`src/rtl/pipe_skid_stage_pkg.sv`:
```
// Shared definitions for the pipeline boundary registers: occupancy
// state encoding and default field widths used by every stage instance.
package pipe_skid_stage_pkg;

    localparam int CTRL_W_DEF = 8;
    localparam int DATA_W_DEF = 134;
    localparam int CNT_W_DEF  = 16;

    // Occupancy of the boundary register: 0, 1 (main) or 2 (main + skid).
    typedef enum logic [1:0] {
        EMPTY = 2'd0,
        BUSY  = 2'd1,
        FULL  = 2'd2
    } state_t;

endpackage

```
`src/rtl/pipe_skid_stage_if.sv`:
```
// Valid/ready stage-boundary bus carrying a control field and a payload.
// The master drives valid/ctrl/data; the slave drives ready.
interface pipe_skid_stage_if #(
    parameter int CTRL_W = 8,
    parameter int DATA_W = 134
);
    logic              valid;
    logic              ready;
    logic [CTRL_W-1:0] ctrl;
    logic [DATA_W-1:0] data;

    modport master (output valid, output ctrl, output data, input  ready);
    modport slave  (input  valid, input  ctrl, input  data, output ready);
endinterface

```
`src/rtl/pipe_skid_stage.sv`:
```
// Pipeline boundary register with a 2-entry skid buffer, synchronous
// flush that squashes held entries, and a saturating stall counter.
// Entry 0 is the head (main) register, entry 1 the skid register.
module pipe_skid_stage
    import pipe_skid_stage_pkg::*;
#(
    parameter int CTRL_W = CTRL_W_DEF,
    parameter int DATA_W = DATA_W_DEF,
    parameter int CNT_W  = CNT_W_DEF
) (
    input  logic               Clk,
    input  logic               Rst_n,
    input  logic               Flush,
    pipe_skid_stage_if.slave   up,
    pipe_skid_stage_if.master  dn,
    output logic [CNT_W-1:0]   StallCount
);

    localparam int MAIN = 0;
    localparam int SKID = 1;

    state_t state_q, state_d;
    logic   ready_q;
    logic   in_fire, out_fire;
    logic   ld_main_in, ld_main_skid, ld_skid_in;

    logic [1:0][CTRL_W-1:0] ctrl_q;
    logic [1:0][DATA_W-1:0] data_q;

    assign in_fire  = up.valid & up.ready;
    assign out_fire = dn.valid & dn.ready;

    // Next occupancy and which register loads what; flush overrides all.
    always_comb begin
        state_d      = state_q;
        ld_main_in   = 1'b0;
        ld_main_skid = 1'b0;
        ld_skid_in   = 1'b0;
        case (state_q)
            EMPTY: begin
                if (in_fire) begin
                    state_d    = BUSY;
                    ld_main_in = 1'b1;
                end
            end
            BUSY: begin
                if (in_fire && out_fire) begin
                    ld_main_in = 1'b1;
                end else if (in_fire) begin
                    state_d    = FULL;
                    ld_skid_in = 1'b1;
                end else if (out_fire) begin
                    state_d = EMPTY;
                end
            end
            FULL: begin
                if (out_fire) begin
                    state_d      = BUSY;
                    ld_main_skid = 1'b1;
                end
            end
            default: state_d = EMPTY;
        endcase
        if (Flush) begin
            state_d      = EMPTY;
            ld_main_in   = 1'b0;
            ld_main_skid = 1'b0;
            ld_skid_in   = 1'b0;
        end
    end

    // Occupancy state; ready is registered so it never depends on dn.ready.
    always_ff @(posedge Clk or negedge Rst_n) begin
        if (!Rst_n) begin
            state_q <= EMPTY;
            ready_q <= 1'b1;
        end else begin
            state_q <= state_d;
            ready_q <= (state_d != FULL);
        end
    end

    // Main and skid entry registers; flush clears control so no stale
    // write enable can survive into a later bubble.
    always_ff @(posedge Clk or negedge Rst_n) begin
        if (!Rst_n) begin
            ctrl_q <= '0;
            data_q <= '0;
        end else if (Flush) begin
            ctrl_q <= '0;
        end else begin
            if (ld_main_in) begin
                ctrl_q[MAIN] <= up.ctrl;
                data_q[MAIN] <= up.data;
            end else if (ld_main_skid) begin
                ctrl_q[MAIN] <= ctrl_q[SKID];
                data_q[MAIN] <= data_q[SKID];
            end
            if (ld_skid_in) begin
                ctrl_q[SKID] <= up.ctrl;
                data_q[SKID] <= up.data;
            end
        end
    end

    // Saturating count of cycles the head is offered but not taken.
    always_ff @(posedge Clk or negedge Rst_n) begin
        if (!Rst_n) begin
            StallCount <= '0;
        end else if (dn.valid && !dn.ready && (StallCount != '1)) begin
            StallCount <= StallCount + 1'b1;
        end
    end

    assign up.ready = ready_q;
    assign dn.valid = (state_q != EMPTY);
    assign dn.ctrl  = dn.valid ? ctrl_q[MAIN] : '0;
    assign dn.data  = data_q[MAIN];

endmodule

```
`src/flat_wrapper.sv`:
```
// flat-port wrapper written by rule: the top's interface ports become plain ports
module pipe_skid_stage_flat import pipe_skid_stage_pkg::*;
#(
    parameter int CTRL_W = CTRL_W_DEF,
    parameter int DATA_W = DATA_W_DEF,
    parameter int CNT_W  = CNT_W_DEF
)
  (Clk, Rst_n, Flush, StallCount, up_valid, up_ctrl, up_data, up_ready, dn_valid, dn_ctrl, dn_data, dn_ready);
  pipe_skid_stage_if #(.CTRL_W(CTRL_W), .DATA_W(DATA_W)) up_i ();
  pipe_skid_stage_if #(.CTRL_W(CTRL_W), .DATA_W(DATA_W)) dn_i ();
  input  logic Clk;
  input  logic Rst_n;
  input  logic Flush;
  output logic [CNT_W-1:0] StallCount;
  input wire logic [$bits(up_i.valid)-1:0] up_valid;
  input wire logic [$bits(up_i.ctrl)-1:0] up_ctrl;
  input wire logic [$bits(up_i.data)-1:0] up_data;
  output wire logic [$bits(up_i.ready)-1:0] up_ready;
  output wire logic [$bits(dn_i.valid)-1:0] dn_valid;
  output wire logic [$bits(dn_i.ctrl)-1:0] dn_ctrl;
  output wire logic [$bits(dn_i.data)-1:0] dn_data;
  input wire logic [$bits(dn_i.ready)-1:0] dn_ready;
  assign up_i.valid = up_valid;
  assign up_i.ctrl = up_ctrl;
  assign up_i.data = up_data;
  assign up_ready = up_i.ready;
  assign dn_valid = dn_i.valid;
  assign dn_ctrl = dn_i.ctrl;
  assign dn_data = dn_i.data;
  assign dn_i.ready = dn_ready;
  pipe_skid_stage #(.CTRL_W(CTRL_W), .DATA_W(DATA_W), .CNT_W(CNT_W)) u_core (.Clk(Clk), .Rst_n(Rst_n), .Flush(Flush), .up(up_i), .dn(dn_i), .StallCount(StallCount));
endmodule
```
`config.mk`:
```
export PLATFORM = asap7
export DESIGN_NAME = pipe_skid_stage_flat
export DESIGN_NICKNAME = d
export VERILOG_FILES = /design/src/rtl/pipe_skid_stage_pkg.sv /design/src/rtl/pipe_skid_stage_if.sv /design/src/rtl/pipe_skid_stage.sv /design/src/flat_wrapper.sv
export SDC_FILE = /design/constraint.sdc
export NUM_CORES = 1
export LEC_CHECK = 0
export BUFFER_PORTS_ARGS = -buffer_cell BUFx3_ASAP7_75t_R
export CAP_MARGIN = 15
export CORE_UTILIZATION = 45
export CORNER = WC
export DETAILED_ROUTE_END_ITERATION = 7
export PLACE_DENSITY_LB_ADDON = 0.3
export SYNTH_ARGS = -nofsm -noshare
export SYNTH_HDL_FRONTEND = slang
export SYNTH_SLANG_ARGS = --single-unit
```
`constraint.sdc`:
```
# times in ps, capacitances in fF
create_clock -name Clk -period 691 [get_ports Clk]
set_input_delay 34.55 -clock Clk [delete_from_list [all_inputs] [get_ports Clk]]
set_output_delay 34.55 -clock Clk [all_outputs]
set_load 2 [all_outputs]
```
Yosys cells after proc, flatten, opt, wreduce, memory -nomap -nowiden --
Cells that the tools add are included.
Storage, ports and cells: register bits after elaboration 303, bits of input ports 147, output and inout port bits 160, logic and storage cells 50
Operators by class: add/sub/neg operators 1, equality and inequality tests 4, multiplexer cells 24, bitwise operators 3, reduce and logical (&&, ||, !) cells 11
Operator list (number):
- $mux W134 | 2
- $mux W8 | 4
- $add A16 B1 Y16 const B | 1
- $mux W16 | 1
- $ne A16 B16 Y1 const B | 1
- $mux W2 | 6
- $mux W1 | 9
- $pmux W2 S3 | 1
- $reduce_bool A2 Y1 | 3
- $reduce_and A2 Y1 | 2
- $logic_and A1 B1 Y1 | 3
- $reduce_bool A3 Y1 | 1
- $and A1 B1 Y1 | 2
- $eq A2 B1 Y1 const B | 1
- $eq A2 B2 Y1 const B | 1
- $logic_not A2 Y1 | 1
- $ne A2 B2 Y1 const B | 1
- $pmux W1 S2 | 1
- $logic_not A1 Y1 | 1
- $not A1 Y1 | 1

Depth between registers and ports, before layout --
Gate-level depths: netlist of the first run.
depth after elaboration 8, mapped depth 8

Least setup slack after synthesis of the first run --
OpenSTA, ideal clock, no wires.
path kind register to register, start register u_core.state_q[1], end register u_core.data_q (netlist bit u_core.dn.data[38]), setup time 34.6 ps, arrival 407.3 ps, required time 656.4 ps, path slack 249.1 ps, stages on the path, launching flop included 8, cell sequence DFFASRHQNx1 INVx2 AND4x1 BUFx2 BUFx2 BUFx2 OR3x1 OA31x2
Between the ends: cells in the longest elaborated chain, start to end 8
RTL lines:
- from (decl) | RTL line pipe_skid_stage.sv:22 | state_t state_q, state_d;
- from (signal assigned) | RTL line pipe_skid_stage.sv:78 | state_q <= state_d;
- $reduce_bool A2 Y1 | RTL line pipe_skid_stage.sv:116 | assign dn.valid = (state_q != EMPTY);
- $and A1 B1 Y1 | RTL line pipe_skid_stage.sv:31 | assign out_fire = dn.valid & dn.ready;
- $logic_and A1 B1 Y1 | RTL line pipe_skid_stage.sv:47 | if (in_fire && out_fire) begin
- $mux W1 | RTL line pipe_skid_stage.sv:47
- $pmux W1 S2 | RTL line pipe_skid_stage.sv:39 | case (state_q)
- $mux W1 | RTL line pipe_skid_stage.sv:64 | if (Flush) begin
- $reduce_bool A2 Y1 (no line)
- $reduce_and A2 Y1 (no line)
- to (signal, indexed assignment) | RTL line pipe_skid_stage.sv:94 | data_q[MAIN] <= up.data;
- to (signal, indexed assignment) | RTL line pipe_skid_stage.sv:97 | data_q[MAIN] <= data_q[SKID];
- to (signal, indexed assignment) | RTL line pipe_skid_stage.sv:101 | data_q[SKID] <= up.data;
- to (decl) | RTL line pipe_skid_stage.sv:28 | logic [1:0][DATA_W-1:0] data_q;
Parallel ways exist; a longest one is shown, timed or not. A chain may end at the register's enable or synchronous reset.

Final worst setup path of the first run --
start register u_core.state_q[0], end register u_core.data_q (netlist bit u_core.dn.data[103])
Same word-level chain as after synthesis.

==> results of run 1 <==
==> flip-flops by register name, indices dropped and copies added, names as in the netlist <==
register / cells
u_core.up.ready: 1
u_core.dn.data: 134
u_core.StallCount: 16
u_core.ctrl_q: 16
u_core.data_q: 134
u_core.state_q: 2
==> cell type report <==
class,count,area (um^2)
Fill cell,2540,226
Sequential cell,303,115
Multi-Input combinational cell,927,102
Timing Repair Buffer,800,64.5
Tie cell,303,13.3
Inverter,167,7.33
Clock buffer,28,7.01
Tap cell,172,5.02
Clock inverter,5,0.408
==> final timing paths <==
| path | cells after the start | to | slack, ps | start |
|---|---|---|---|---|
| setup reg to reg | 5 | u_core.dn.data[103] | 124 | u_core.state_q[0] |
| hold reg to reg | 1 | u_core.StallCount[15] | 89 | u_core.StallCount[15] |
| hold / removal | 4 | u_core.dn.data[83] | 6 | Rst_n |
| max in group asynchronous | 4 | u_core.dn.data[41] | 597 | Rst_n |
| setup / recovery | 5 | u_core.dn.data[103] | 124 | u_core.state_q[0] |
| min in group Clk | 3 | u_core.up.ready | 9 | Flush |
==> Yosys cell counts <==
cell and number:
AND5x1_ASAP7_75t_R 1, OA31x2_ASAP7_75t_R 134, BUFx3_ASAP7_75t_R 37, DFFASRHQNx1_ASAP7_75t_R 303, OAI21x1_ASAP7_75t_R 9, INVx2_ASAP7_75t_R 2, AND2x4_ASAP7_75t_R 1, AO21x1_ASAP7_75t_R 138
AO31x2_ASAP7_75t_R 8, NOR2x1_ASAP7_75t_R 279, XNOR2x1_ASAP7_75t_R 3, NOR3x1_ASAP7_75t_R 2, NAND2x1_ASAP7_75t_R 11, INVx1_ASAP7_75t_R 165, AOI21x1_ASAP7_75t_R 5, AND2x2_ASAP7_75t_R 136
BUFx6f_ASAP7_75t_R 11, OR3x1_ASAP7_75t_R 144, OR4x1_ASAP7_75t_R 12, AND4x1_ASAP7_75t_R 11, OR2x2_ASAP7_75t_R 12, BUFx2_ASAP7_75t_R 192, AND5x2_ASAP7_75t_R 1, BUFx12f_ASAP7_75t_R 7
OA21x2_ASAP7_75t_R 10, OR5x1_ASAP7_75t_R 3, XNOR2x2_ASAP7_75t_R 7, TIEHIx1_ASAP7_75t_R 1
==> worst max-delay path, cell delays in order, from the launching register on <==
cell and delay, ps:
DFFASRHQNx1_ASAP7_75t_R 115, OR2x2_ASAP7_75t_R 54, AND5x2_ASAP7_75t_R 157, BUFx5_ASAP7_75t_R 105, AND2x2_ASAP7_75t_R 44, OA31x2_ASAP7_75t_R 37
==> report_power, final <==
group	switching [W]	total [W]	internal [W]	leakage, nW
clock	0.000141	0.000308	0.000167	155
combinational	0.000256	0.000615	0.000357	2160
sequential	0.0000755	0.000626	0.000550	768
==> metrics by stage <==
stage                     power [W]  worst slack (ps)
after detailed placement    0.00116               129
final                       0.00155               124
after global placement      0.00115               139
after floorplan             0.00106               249
after global routing        0.00160               101
after CTS                   0.00155               126
==> cells by family (layout without fill, tap and decap cells) <==
kind of cell | Yosys count | after routing | share of synthesized area [%]
other cells | 1 | 303 | 0.0179
buf+inv | 414 | 1000 | 11.4
flops | 303 | 303 | 46.9
compound gates | 304 | 304 | 18.7
xor+xnor | 10 | 10 | 0.673
simple gates | 613 | 613 | 22.2
==> per-layer routing <==
metal / up-vias / share of wire, %
M7: - / 0
M6: 0 / 0
M5: 0 / 3.6
M4: 201 / 9.5
M3: 978 / 51
M2: 9492 / 36
M1: 6626 / -
==> repair_timing <==
action / CTS / global route
endpoints found under the hold margin: 369 / 5
hold buffers: 437 / 5
endpoints found under the setup margin: 0 / 0
==> flow_summary.yaml, run 1 <==
floorplanning:
  site_rows: 86
  core_region_area_um2: 540
  die-height_um: 25.3
  die_ar_um2: 642
  num_io_pins: 307
  starting_density_of_the_core_pct: 45.3
  dieWidth_um: 25.3
final_layout:
  most_common_cell_after_layout_fill_and_taps_aside: "BUFx2_ASAP7_75t_R"
  postLayoutCoreUtil_pct: 58.2
  instances_no_fill: 2705
  final_cell_mix: "BUFx2_ASAP7_75t_R, BUFx3_ASAP7_75t_R, DFFASRHQNx1_ASAP7_75t_R, TIEHIx1_ASAP7_75t_R, NOR2x1_ASAP7_75t_R"
  ant_diodes: 0
  drive_above_1_share_pct: 45.2
  final_net_count: 2668
  syn_to_final_growth_pct: 28.4
  non_filler_cell_area_final_um2: 314
yosys:
  netlist-cell-type-count: 28
  postSynthAreaPerCell_um2: 0.149
  synth.top_cells.by_area: "DFFASRHQNx1_ASAP7_75t_R, OA31x2_ASAP7_75t_R, NOR2x1_ASAP7_75t_R, BUFx2_ASAP7_75t_R, OR3x1_ASAP7_75t_R"
  synth-seq-cells: 303
  synthesis.instances: 1645
  ys_seq_area_share_pct: 46.9
  ys.warnings.count: 1
  synthDominantCellAreaShare_pct: 46.9
  post_synth_instance_area_um2: 245
  yosysTopAreaCell: "DFFASRHQNx1_ASAP7_75t_R"
critical_path:
  timing_worst_setup_path_type: "flop to flop"
  crit_fanout: 30
  critPathLaunchType: "flop"
  critical_path_required_ps: 778
  arrival_ps: 654
  critical_path.endpoint_type: "flop"
clock_tree:
  cts_tree: "built"
  clock-sinks: 303
  cts_post_setup_buffers_inserted: 0
  ctsHtreeMaxLevel: 1
  cts_buffers: 19
  cts_root_buf: "BUFx8_ASAP7_75t_R"
  worstSkewPairLatency_ps: 124
  path_clk_slew_ps: 22
  ctsLongestPathBuffers: 3
placement:
  place.gp.congestion: 0.558
  place_inst: 2230
  dp_hpwl_um: 3450
  post_dp_cell_area_um2: 275
  placement.io_buffers: 306
sta:
  timing_limited_maximum_frequency_ghz: 1.76
  finalSetupViolations: 0
  final_max_slew_viol_count: 0
  final_critical_path_share_of_the_clock_period_pct: 82.0
  hold_violations: 0
  totalNegativeSetupSlack_ps: 0
  final.hold.worst_slack_ps: 6.29
  fin_crit_ps: 567
  final.setup_skew_ps: 10.8
  rsz0062_at_grt: "false"
  worstMarginPinSlew_ps: 286
  relSlewSlack_pct: 10.5
routing:
  m3_length_um: 2560
  m2_length_um: 1820
  via_count: 17300
  m4WireLength_um: 479
  detail_route.wl_per_cell_um: 1.86
  drc: 0
  total_routed_wirelength_um: 5040
  antenna_violating_nets_post_route: 0
  number_of_violations_reported_at_the_end_of_detailed_routing_iteration_0: 268
  drt-pass1-iter-count: 4
  avgViaCountPerCell: 6.39
global_routing:
  gr-usage-m4_pct: 2.30
  busiest_metal_layer_after_global_routing: "M2"
  grt_max_degree: 84
  grt_pass1_wl_um: 8080
  grt_overflow: 0
  groute.layer.m3.usage_pct: 20.0
  grt_util_m2_pct: 21.3
  grtUsageTotal_pct: 9.35
  grt_pass1_vias: 16500
job:
  drv.max_cap_violation_count: 0
hold_path:
  holdCritPathClass: "input port to async pin"
power:
  power_density_nw_per_um2: 4930
  vdd_drop_max_uv: 2140
  power.leakage_nw: 3090
status:
  outcome: "complete, no violations"
No activity file was read; power rests on OpenSTA's default activity.
==> inputs of run 2 (changes only) <==
- clock period: 691 -> 520 ps (I/O delays scaled with it)
==> run 2 against run 1 <==
Effect of this change:
- non-clock buffer count up 21
- flip-flop and latch count did not move
- combinational power rose by 33%
- worst setup slack worse by 94 ps
- sequential share of layout area down 0.22 points
- power up 33%
- cell area is 0.61% higher
- cell count increased by 0.74%
==> flow_summary.yaml, run 2 (synthesis results as in run 1) <==
status:
  outcome: "complete, no violations"
floorplanning:
  site_rows: 86
  core_region_area_um2: 540
  die-height_um: 25.3
  dieWidth_um: 25.3
  starting_density_of_the_core_pct: 45.3
  num_io_pins: 307
  die_ar_um2: 642
power:
  vdd_drop_max_uv: 2660
  power_density_nw_per_um2: 6500
  power.leakage_nw: 3130
clock_tree:
  worstSkewPairLatency_ps: 125
  path_clk_slew_ps: 22
  cts_post_setup_buffers_inserted: 0
  clock-sinks: 303
  cts_root_buf: "BUFx8_ASAP7_75t_R"
  ctsLongestPathBuffers: 3
  cts_tree: "built"
  cts_buffers: 19
  ctsHtreeMaxLevel: 1
critical_path:
  slowest_stage: "DFFASRHQNx1_ASAP7_75t_R"
  critical_path.endpoint_type: "flop"
  timing.critical_path.slowest_cell_delay_ps: 117
  r2r_slack_ps: 30
  crit-reg2reg-launch: "u_core.state_q[0]"
  timing_worst_setup_path_type: "flop to flop"
  critPathLaunchType: "flop"
  crit_fanout: 30
  worst_r2r_endpoint: "u_core.dn.data[43]"
  critical_path_required_ps: 608
  worst_r2r_path_depth: 6
  crit_chain: "OR2x2, AND5x2, BUFx6f, BUFx5, AND2x2, OA31x2"
  arrival_ps: 578
hold_path:
  timing.hold.worst.start: "up_data[33]"
  holdCritPathClass: "input port to flop"
  whs_endpoint: "u_core.data_q[167]"
  hold_path_cells: 5
sta:
  timing.final.ws_setup_ps: 29.9
  totalNegativeSetupSlack_ps: 0
  final_max_slew_viol_count: 0
  rsz0062_at_grt: "false"
  relSlewSlack_pct: 24.7
  worstMarginPinSlew_ps: 241
  hold_violations: 0
  final_critical_path_share_of_the_clock_period_pct: 94.3
  finalSetupViolations: 0
  final.setup_skew_ps: 11.4
  fin_crit_ps: 490
  timing_limited_maximum_frequency_ghz: 2.04
global_routing:
  grt_overflow: 0
  grt_max_degree: 72
  grt_pass1_vias: 16800
  grt_pass1_wl_um: 8250
  grtUsageTotal_pct: 9.51
placement:
  dp_hpwl_um: 3490
  place.gp.congestion: 0.558
  pre_cts_ws_ps: 40.6
  placement.io_buffers: 306
routing:
  total_routed_wirelength_um: 5090
  via_count: 17300
  antenna_violating_nets_post_route: 0
  number_of_violations_reported_at_the_end_of_detailed_routing_iteration_0: 399
  drt-pass1-iter-count: 4
  drc: 0
  detail_route.wl_per_cell_um: 1.87
  avgViaCountPerCell: 6.34
final_layout:
  drive_above_1_share_pct: 45.6
  syn_to_final_growth_pct: 29.1
  ant_diodes: 0
  final_net_count: 2689
  most_common_cell_after_layout_fill_and_taps_aside: "BUFx2_ASAP7_75t_R"
  final_cell_mix: "BUFx2_ASAP7_75t_R, BUFx3_ASAP7_75t_R, DFFASRHQNx1_ASAP7_75t_R, TIEHIx1_ASAP7_75t_R, NOR2x1_ASAP7_75t_R"
job:
  drv.max_cap_violation_count: 0
-- run 2: cell types whose count changed in the layout (fill, tap and decap cells not counted) --
cell and change:
BUFx2_ASAP7_75t_R +15, BUFx3_ASAP7_75t_R +1, BUFx5_ASAP7_75t_R -1, BUFx6f_ASAP7_75t_R +7, INVx3_ASAP7_75t_R -1, INVx4_ASAP7_75t_R -1
-- run 2: worst max path at each step --
stage | startpoint | to | slack (ps) | cells after the start
global route | u_core.state_q[0] | u_core.dn.data[43] | 19 | 6
global placement | u_core.state_q[0] | u_core.dn.data[88] | 53 | 6
detailed placement | u_core.state_q[0] | u_core.dn.data[90] | 41 | 6
floorplan | u_core.state_q[1] | u_core.dn.data[38] | 78 | 7
finish | u_core.state_q[0] | u_core.dn.data[43] | 30 | 6
CTS | u_core.state_q[0] | u_core.dn.data[32] | 33 | 6
-- run 2: per-layer routing --
layer	routed length, um	GRT usage [%]	vias up
M1	-	-	6668
M2	1840	21.6	9440
M3	2580	20.4	973
M4	495	2.08	201
M5	180	2.16	0
M6	0	0	0
M7	0	0	-
-- run 2: power breakdown --
group / internal [W] / switching [W] / total (W)
Combinational: 0.000476 / 0.000340 / 0.000818
Sequential: 0.000731 / 0.000100 / 0.000832
Clock: 0.000222 / 0.000185 / 0.000408
-- run 2: final cells by class --
cell class / instances / area (um^2)
clock buffer: 29 / 7.09
clock inverter: 3 / 0.248
fill: 2499 / 224
inverter: 167 / 7.33
multi-input combinational: 927 / 102
sequential: 303 / 115
tap: 172 / 5.02
tie: 303 / 13.3
timing repair buffer: 821 / 66.5
-- run 2: what timing repair did --
item	4_1_cts	5_1_grt
hold endpoints to repair	375	0
setup endpoints to repair	0	0
hold buffers	452	0
-- run 2: critical path: cells and delay by family (launching register included) --
kind	cells	cell delay, ps
buffers and inverters	2	112
and+or+nand+nor	3	169
DFF	1	117
AOI/OAI and AO/OA	1	37
-- run 2: through the flow --
step	hold slack [ps]	power [W]	utilization [%]	area [um^2]	std cells
6_report	7.92	0.00206	58.5	316	2725
5_1_grt	4.01	0.00213	58.5	316	2725
4_1_cts	0.392	0.00206	58.5	316	2725
3_5_place_dp	35.8	0.00154	51.1	276	2241
3_3_place_gp	43.7	0.00153	51.1	276	2241
2_1_floorplan	-16.8	0.00141	-	258	1947
==> inputs of run 3 (changes only) <==
- ABC_AREA: default -> 1
==> run 3 against run 2 <==
Effect of this change:
- global-route usage up 1.6 points
- maximum frequency down 3.9%
- die area down 3.9%
- critical path type unchanged
- cell area down 1.2%
- synthesized cell count up 2.1%
- clock-buffer cell count down 2
- worst hold slack worse by 5.0 ps
- critical path depth up 2
- cell count up 3.6%
- clock skew down 1.2 ps
- wire length up 13%
- non-clock buffer count up 61
==> flow_summary.yaml, run 3 <==
sta:
  worstMarginPinSlew_ps: 272
  final.hold.worst_slack_ps: 2.89
  final_critical_path_share_of_the_clock_period_pct: 98.1
  finalSetupViolations: 0
  final.setup_skew_ps: 10.2
  timing_limited_maximum_frequency_ghz: 1.96
  final_max_slew_viol_count: 0
  rsz0062_at_grt: "true"
  relSlewSlack_pct: 15.0
  hold_violations: 0
  fin_crit_ps: 510
final_layout:
  syn_to_final_growth_pct: 33.2
  postLayoutCoreUtil_pct: 60.4
  instances_no_fill: 2822
  ant_diodes: 0
  final_cell_mix: "BUFx2_ASAP7_75t_R, BUFx3_ASAP7_75t_R, DFFASRHQNx1_ASAP7_75t_R, TIEHIx1_ASAP7_75t_R, INVx1_ASAP7_75t_R"
  final_net_count: 2789
  drive_above_1_share_pct: 35.6
  most_common_cell_after_layout_fill_and_taps_aside: "BUFx2_ASAP7_75t_R"
floorplanning:
  core_region_area_um2: 517
  dieWidth_um: 24.8
  die_ar_um2: 617
  die-height_um: 24.8
  site_rows: 84
  starting_density_of_the_core_pct: 45.4
  num_io_pins: 307
critical_path:
  crit_fanout: 19
  arrival_ps: 601
  slowest_stage: "DFFASRHQNx1_ASAP7_75t_R"
  timing.critical_path.slowest_cell_delay_ps: 97
  critPathLaunchType: "flop"
  worst_path_most_repeated_cell: "BUFx2_ASAP7_75t_R"
  critical_path_required_ps: 611
  critical_path.endpoint_type: "flop"
  worst_r2r_path_depth: 8
  timing_worst_setup_path_type: "flop to flop"
  crit_chain: "BUFx2, NAND2x2, NOR2x1, AO21x2, BUFx6f, BUFx5, OAI22x1, BUFx2"
hold_path:
  holdCritPathClass: "input port to flop"
  hold_path_cells: 5
clock_tree:
  ctsHtreeMaxLevel: 1
  cts_tree: "built"
  cts_buffers: 18
  cts_root_buf: "BUFx8_ASAP7_75t_R"
  path_clk_slew_ps: 24
  clock-sinks: 303
  cts_post_setup_buffers_inserted: 0
  worstSkewPairLatency_ps: 126
  ctsLongestPathBuffers: 3
yosys:
  synth.top_cells.by_area: "DFFASRHQNx1_ASAP7_75t_R, OAI22x1_ASAP7_75t_R, AOI21x1_ASAP7_75t_R, BUFx2_ASAP7_75t_R, NOR2x1_ASAP7_75t_R"
  ys.warnings.count: 1
  ys_async_sr_fraction_pct: 100
  synth-main-ff-cell: "DFFASRHQNx1_ASAP7_75t_R"
  ys_top_cells_by_count: "DFFASRHQNx1_ASAP7_75t_R, INVx1_ASAP7_75t_R, BUFx2_ASAP7_75t_R, NOR2x1_ASAP7_75t_R, AOI21x1_ASAP7_75t_R"
  synth-seq-cells: 303
  yosys.cell_count.top_type: "DFFASRHQNx1_ASAP7_75t_R"
  synthDominantCellAreaShare_pct: 49.0
  post_synth_instance_area_um2: 235
  netlist-cell-type-count: 26
  ys_seq_area_share_pct: 49.0
  yosysTopAreaCell: "DFFASRHQNx1_ASAP7_75t_R"
  synthesis.instances: 1680
  postSynthAreaPerCell_um2: 0.140
job:
  drv.max_cap_violation_count: 0
routing:
  antenna_violating_nets_post_route: 0
  total_routed_wirelength_um: 5770
  drc: 0
  number_of_violations_reported_at_the_end_of_detailed_routing_iteration_0: 423
  via_count: 18700
  drt-pass1-iter-count: 4
  detail_route.wl_per_cell_um: 2.04
  avgViaCountPerCell: 6.63
power:
  power.leakage_nw: 3210
  net-switching-power_w: 0.000754
  internal_power_w: 0.00142
  power_density_nw_per_um2: 6980
  combPwrFrac_pct: 38.3
  vdd_drop_max_uv: 2620
  power.share.clock_pct: 19.2
  switching_share_pct: 34.6
  fin_total_pwr_w: 0.00218
  power.sequential.fraction_pct: 42.5
global_routing:
  grt_pass1_vias: 17800
  grt_max_degree: 75
  grt_overflow: 0
  grt_util_m2_pct: 25.5
  gr-usage-m4_pct: 2.25
  groute.layer.m3.usage_pct: 23.8
  grt_pass1_wl_um: 9030
  busiest_metal_layer_after_global_routing: "M2"
  grtUsageTotal_pct: 11.1
placement:
  place.gp.congestion: 0.552
  place_inst: 2269
  dp_hpwl_um: 3700
  placement.io_buffers: 306
status:
  outcome: "complete, no violations"
==> run 3: changes by cell type after synthesis, moves of 12 or more <==
cell | before | now
AND3x1_ASAP7_75t_R | 0 | 142
OAI22x1_ASAP7_75t_R | 0 | 134
OAI21x1_ASAP7_75t_R | 9 | 26
INVx1_ASAP7_75t_R | 165 | 294
OR4x1_ASAP7_75t_R | 12 | 0
OA31x2_ASAP7_75t_R | 134 | 0
AND2x2_ASAP7_75t_R | 136 | 6
NOR2x1_ASAP7_75t_R | 279 | 179
NAND2x1_ASAP7_75t_R | 11 | 24
AOI21x1_ASAP7_75t_R | 5 | 152
OR3x1_ASAP7_75t_R | 144 | 1
BUFx3_ASAP7_75t_R | 37 | 12
BUFx2_ASAP7_75t_R | 192 | 217
==> run 3: cell type report <==
class	instances	area, um^2
Sequential cell	303	115
Clock buffer	27	7.07
Tap cell	168	4.90
Multi-Input combinational cell	835	87.7
Clock inverter	5	0.408
Timing Repair Buffer	882	71.0
Inverter	299	13.3
Tie cell	303	13.3
Fill cell	2402	204
==> run 3: repair_timing <==
action | in CTS | in global routing
hold buffers | 461 | 60
hold endpoints to repair | 357 | 61
endpoints found under the setup margin | 0 | 23
==> run 3: power groups by stage <==
stage	Clock (W)	Sequential (W)	Combinational, W
after floorplan	0	0.000918	0.000616
after global placement	0	0.000935	0.000757
after detailed placement	0	0.000936	0.000765
after CTS	0.000421	0.000927	0.000825
after global routing	0.000437	0.000938	0.000879
final	0.000418	0.000927	0.000835
==> run 3: through the flow <==
stage	area [um^2]	setup WS (ps)	setup TNS, ps
after floorplan	248	96.1	0
after global placement	267	39.4	0
after detailed placement	267	36.8	0
after CTS	308	11.6	0
after global routing	312	-0.654	-0.654
final	312	9.80	0
==> run 3: final timing paths <==
path / start / slack, ps / to
setup / recovery: u_core.state_q[0] / 10 / u_core.dn.data[121]
hold / removal: up_data[20] / 3 / u_core.data_q[154]
setup reg to reg: u_core.state_q[0] / 10 / u_core.dn.data[121]
hold reg to reg: u_core.dn.data[41] / 82 / u_core.dn.data[41]
max in group asynchronous: Rst_n / 395 / u_core.up.ready
min in group asynchronous: Rst_n / 16 / u_core.dn.data[112]
==> run 3: cells by family after synthesis <==
| group | share of synthesized area [%] |
|---|---|
| XOR/XNOR | 0.615 |
| buffers and inverters | 13.7 |
| AND/OR/NAND/NOR | 14.0 |
| other | 0.0186 |
| AO/OA/AOI/OAI | 22.7 |
| flip-flops | 49.0 |
==> run 3: layer usage <==
metal | vias to the layer above | part of all wire [%] | routed length [um]
M7 | - | 0 | 0
M6 | 0 | 0 | 0
M5 | 0 | 3.1 | 177
M4 | 203 | 12 | 671
M3 | 1434 | 51 | 2960
M2 | 10200 | 34 | 1960
M1 | 6873 | - | -
==> run 3: critical path: cells and delay by family (launching register included) <==
family / cells / cell delay (ps)
DFF: 1 / 97
AOI/OAI and AO/OA: 2 / 84
buffers and inverters: 4 / 207
and+or+nand+nor: 2 / 74
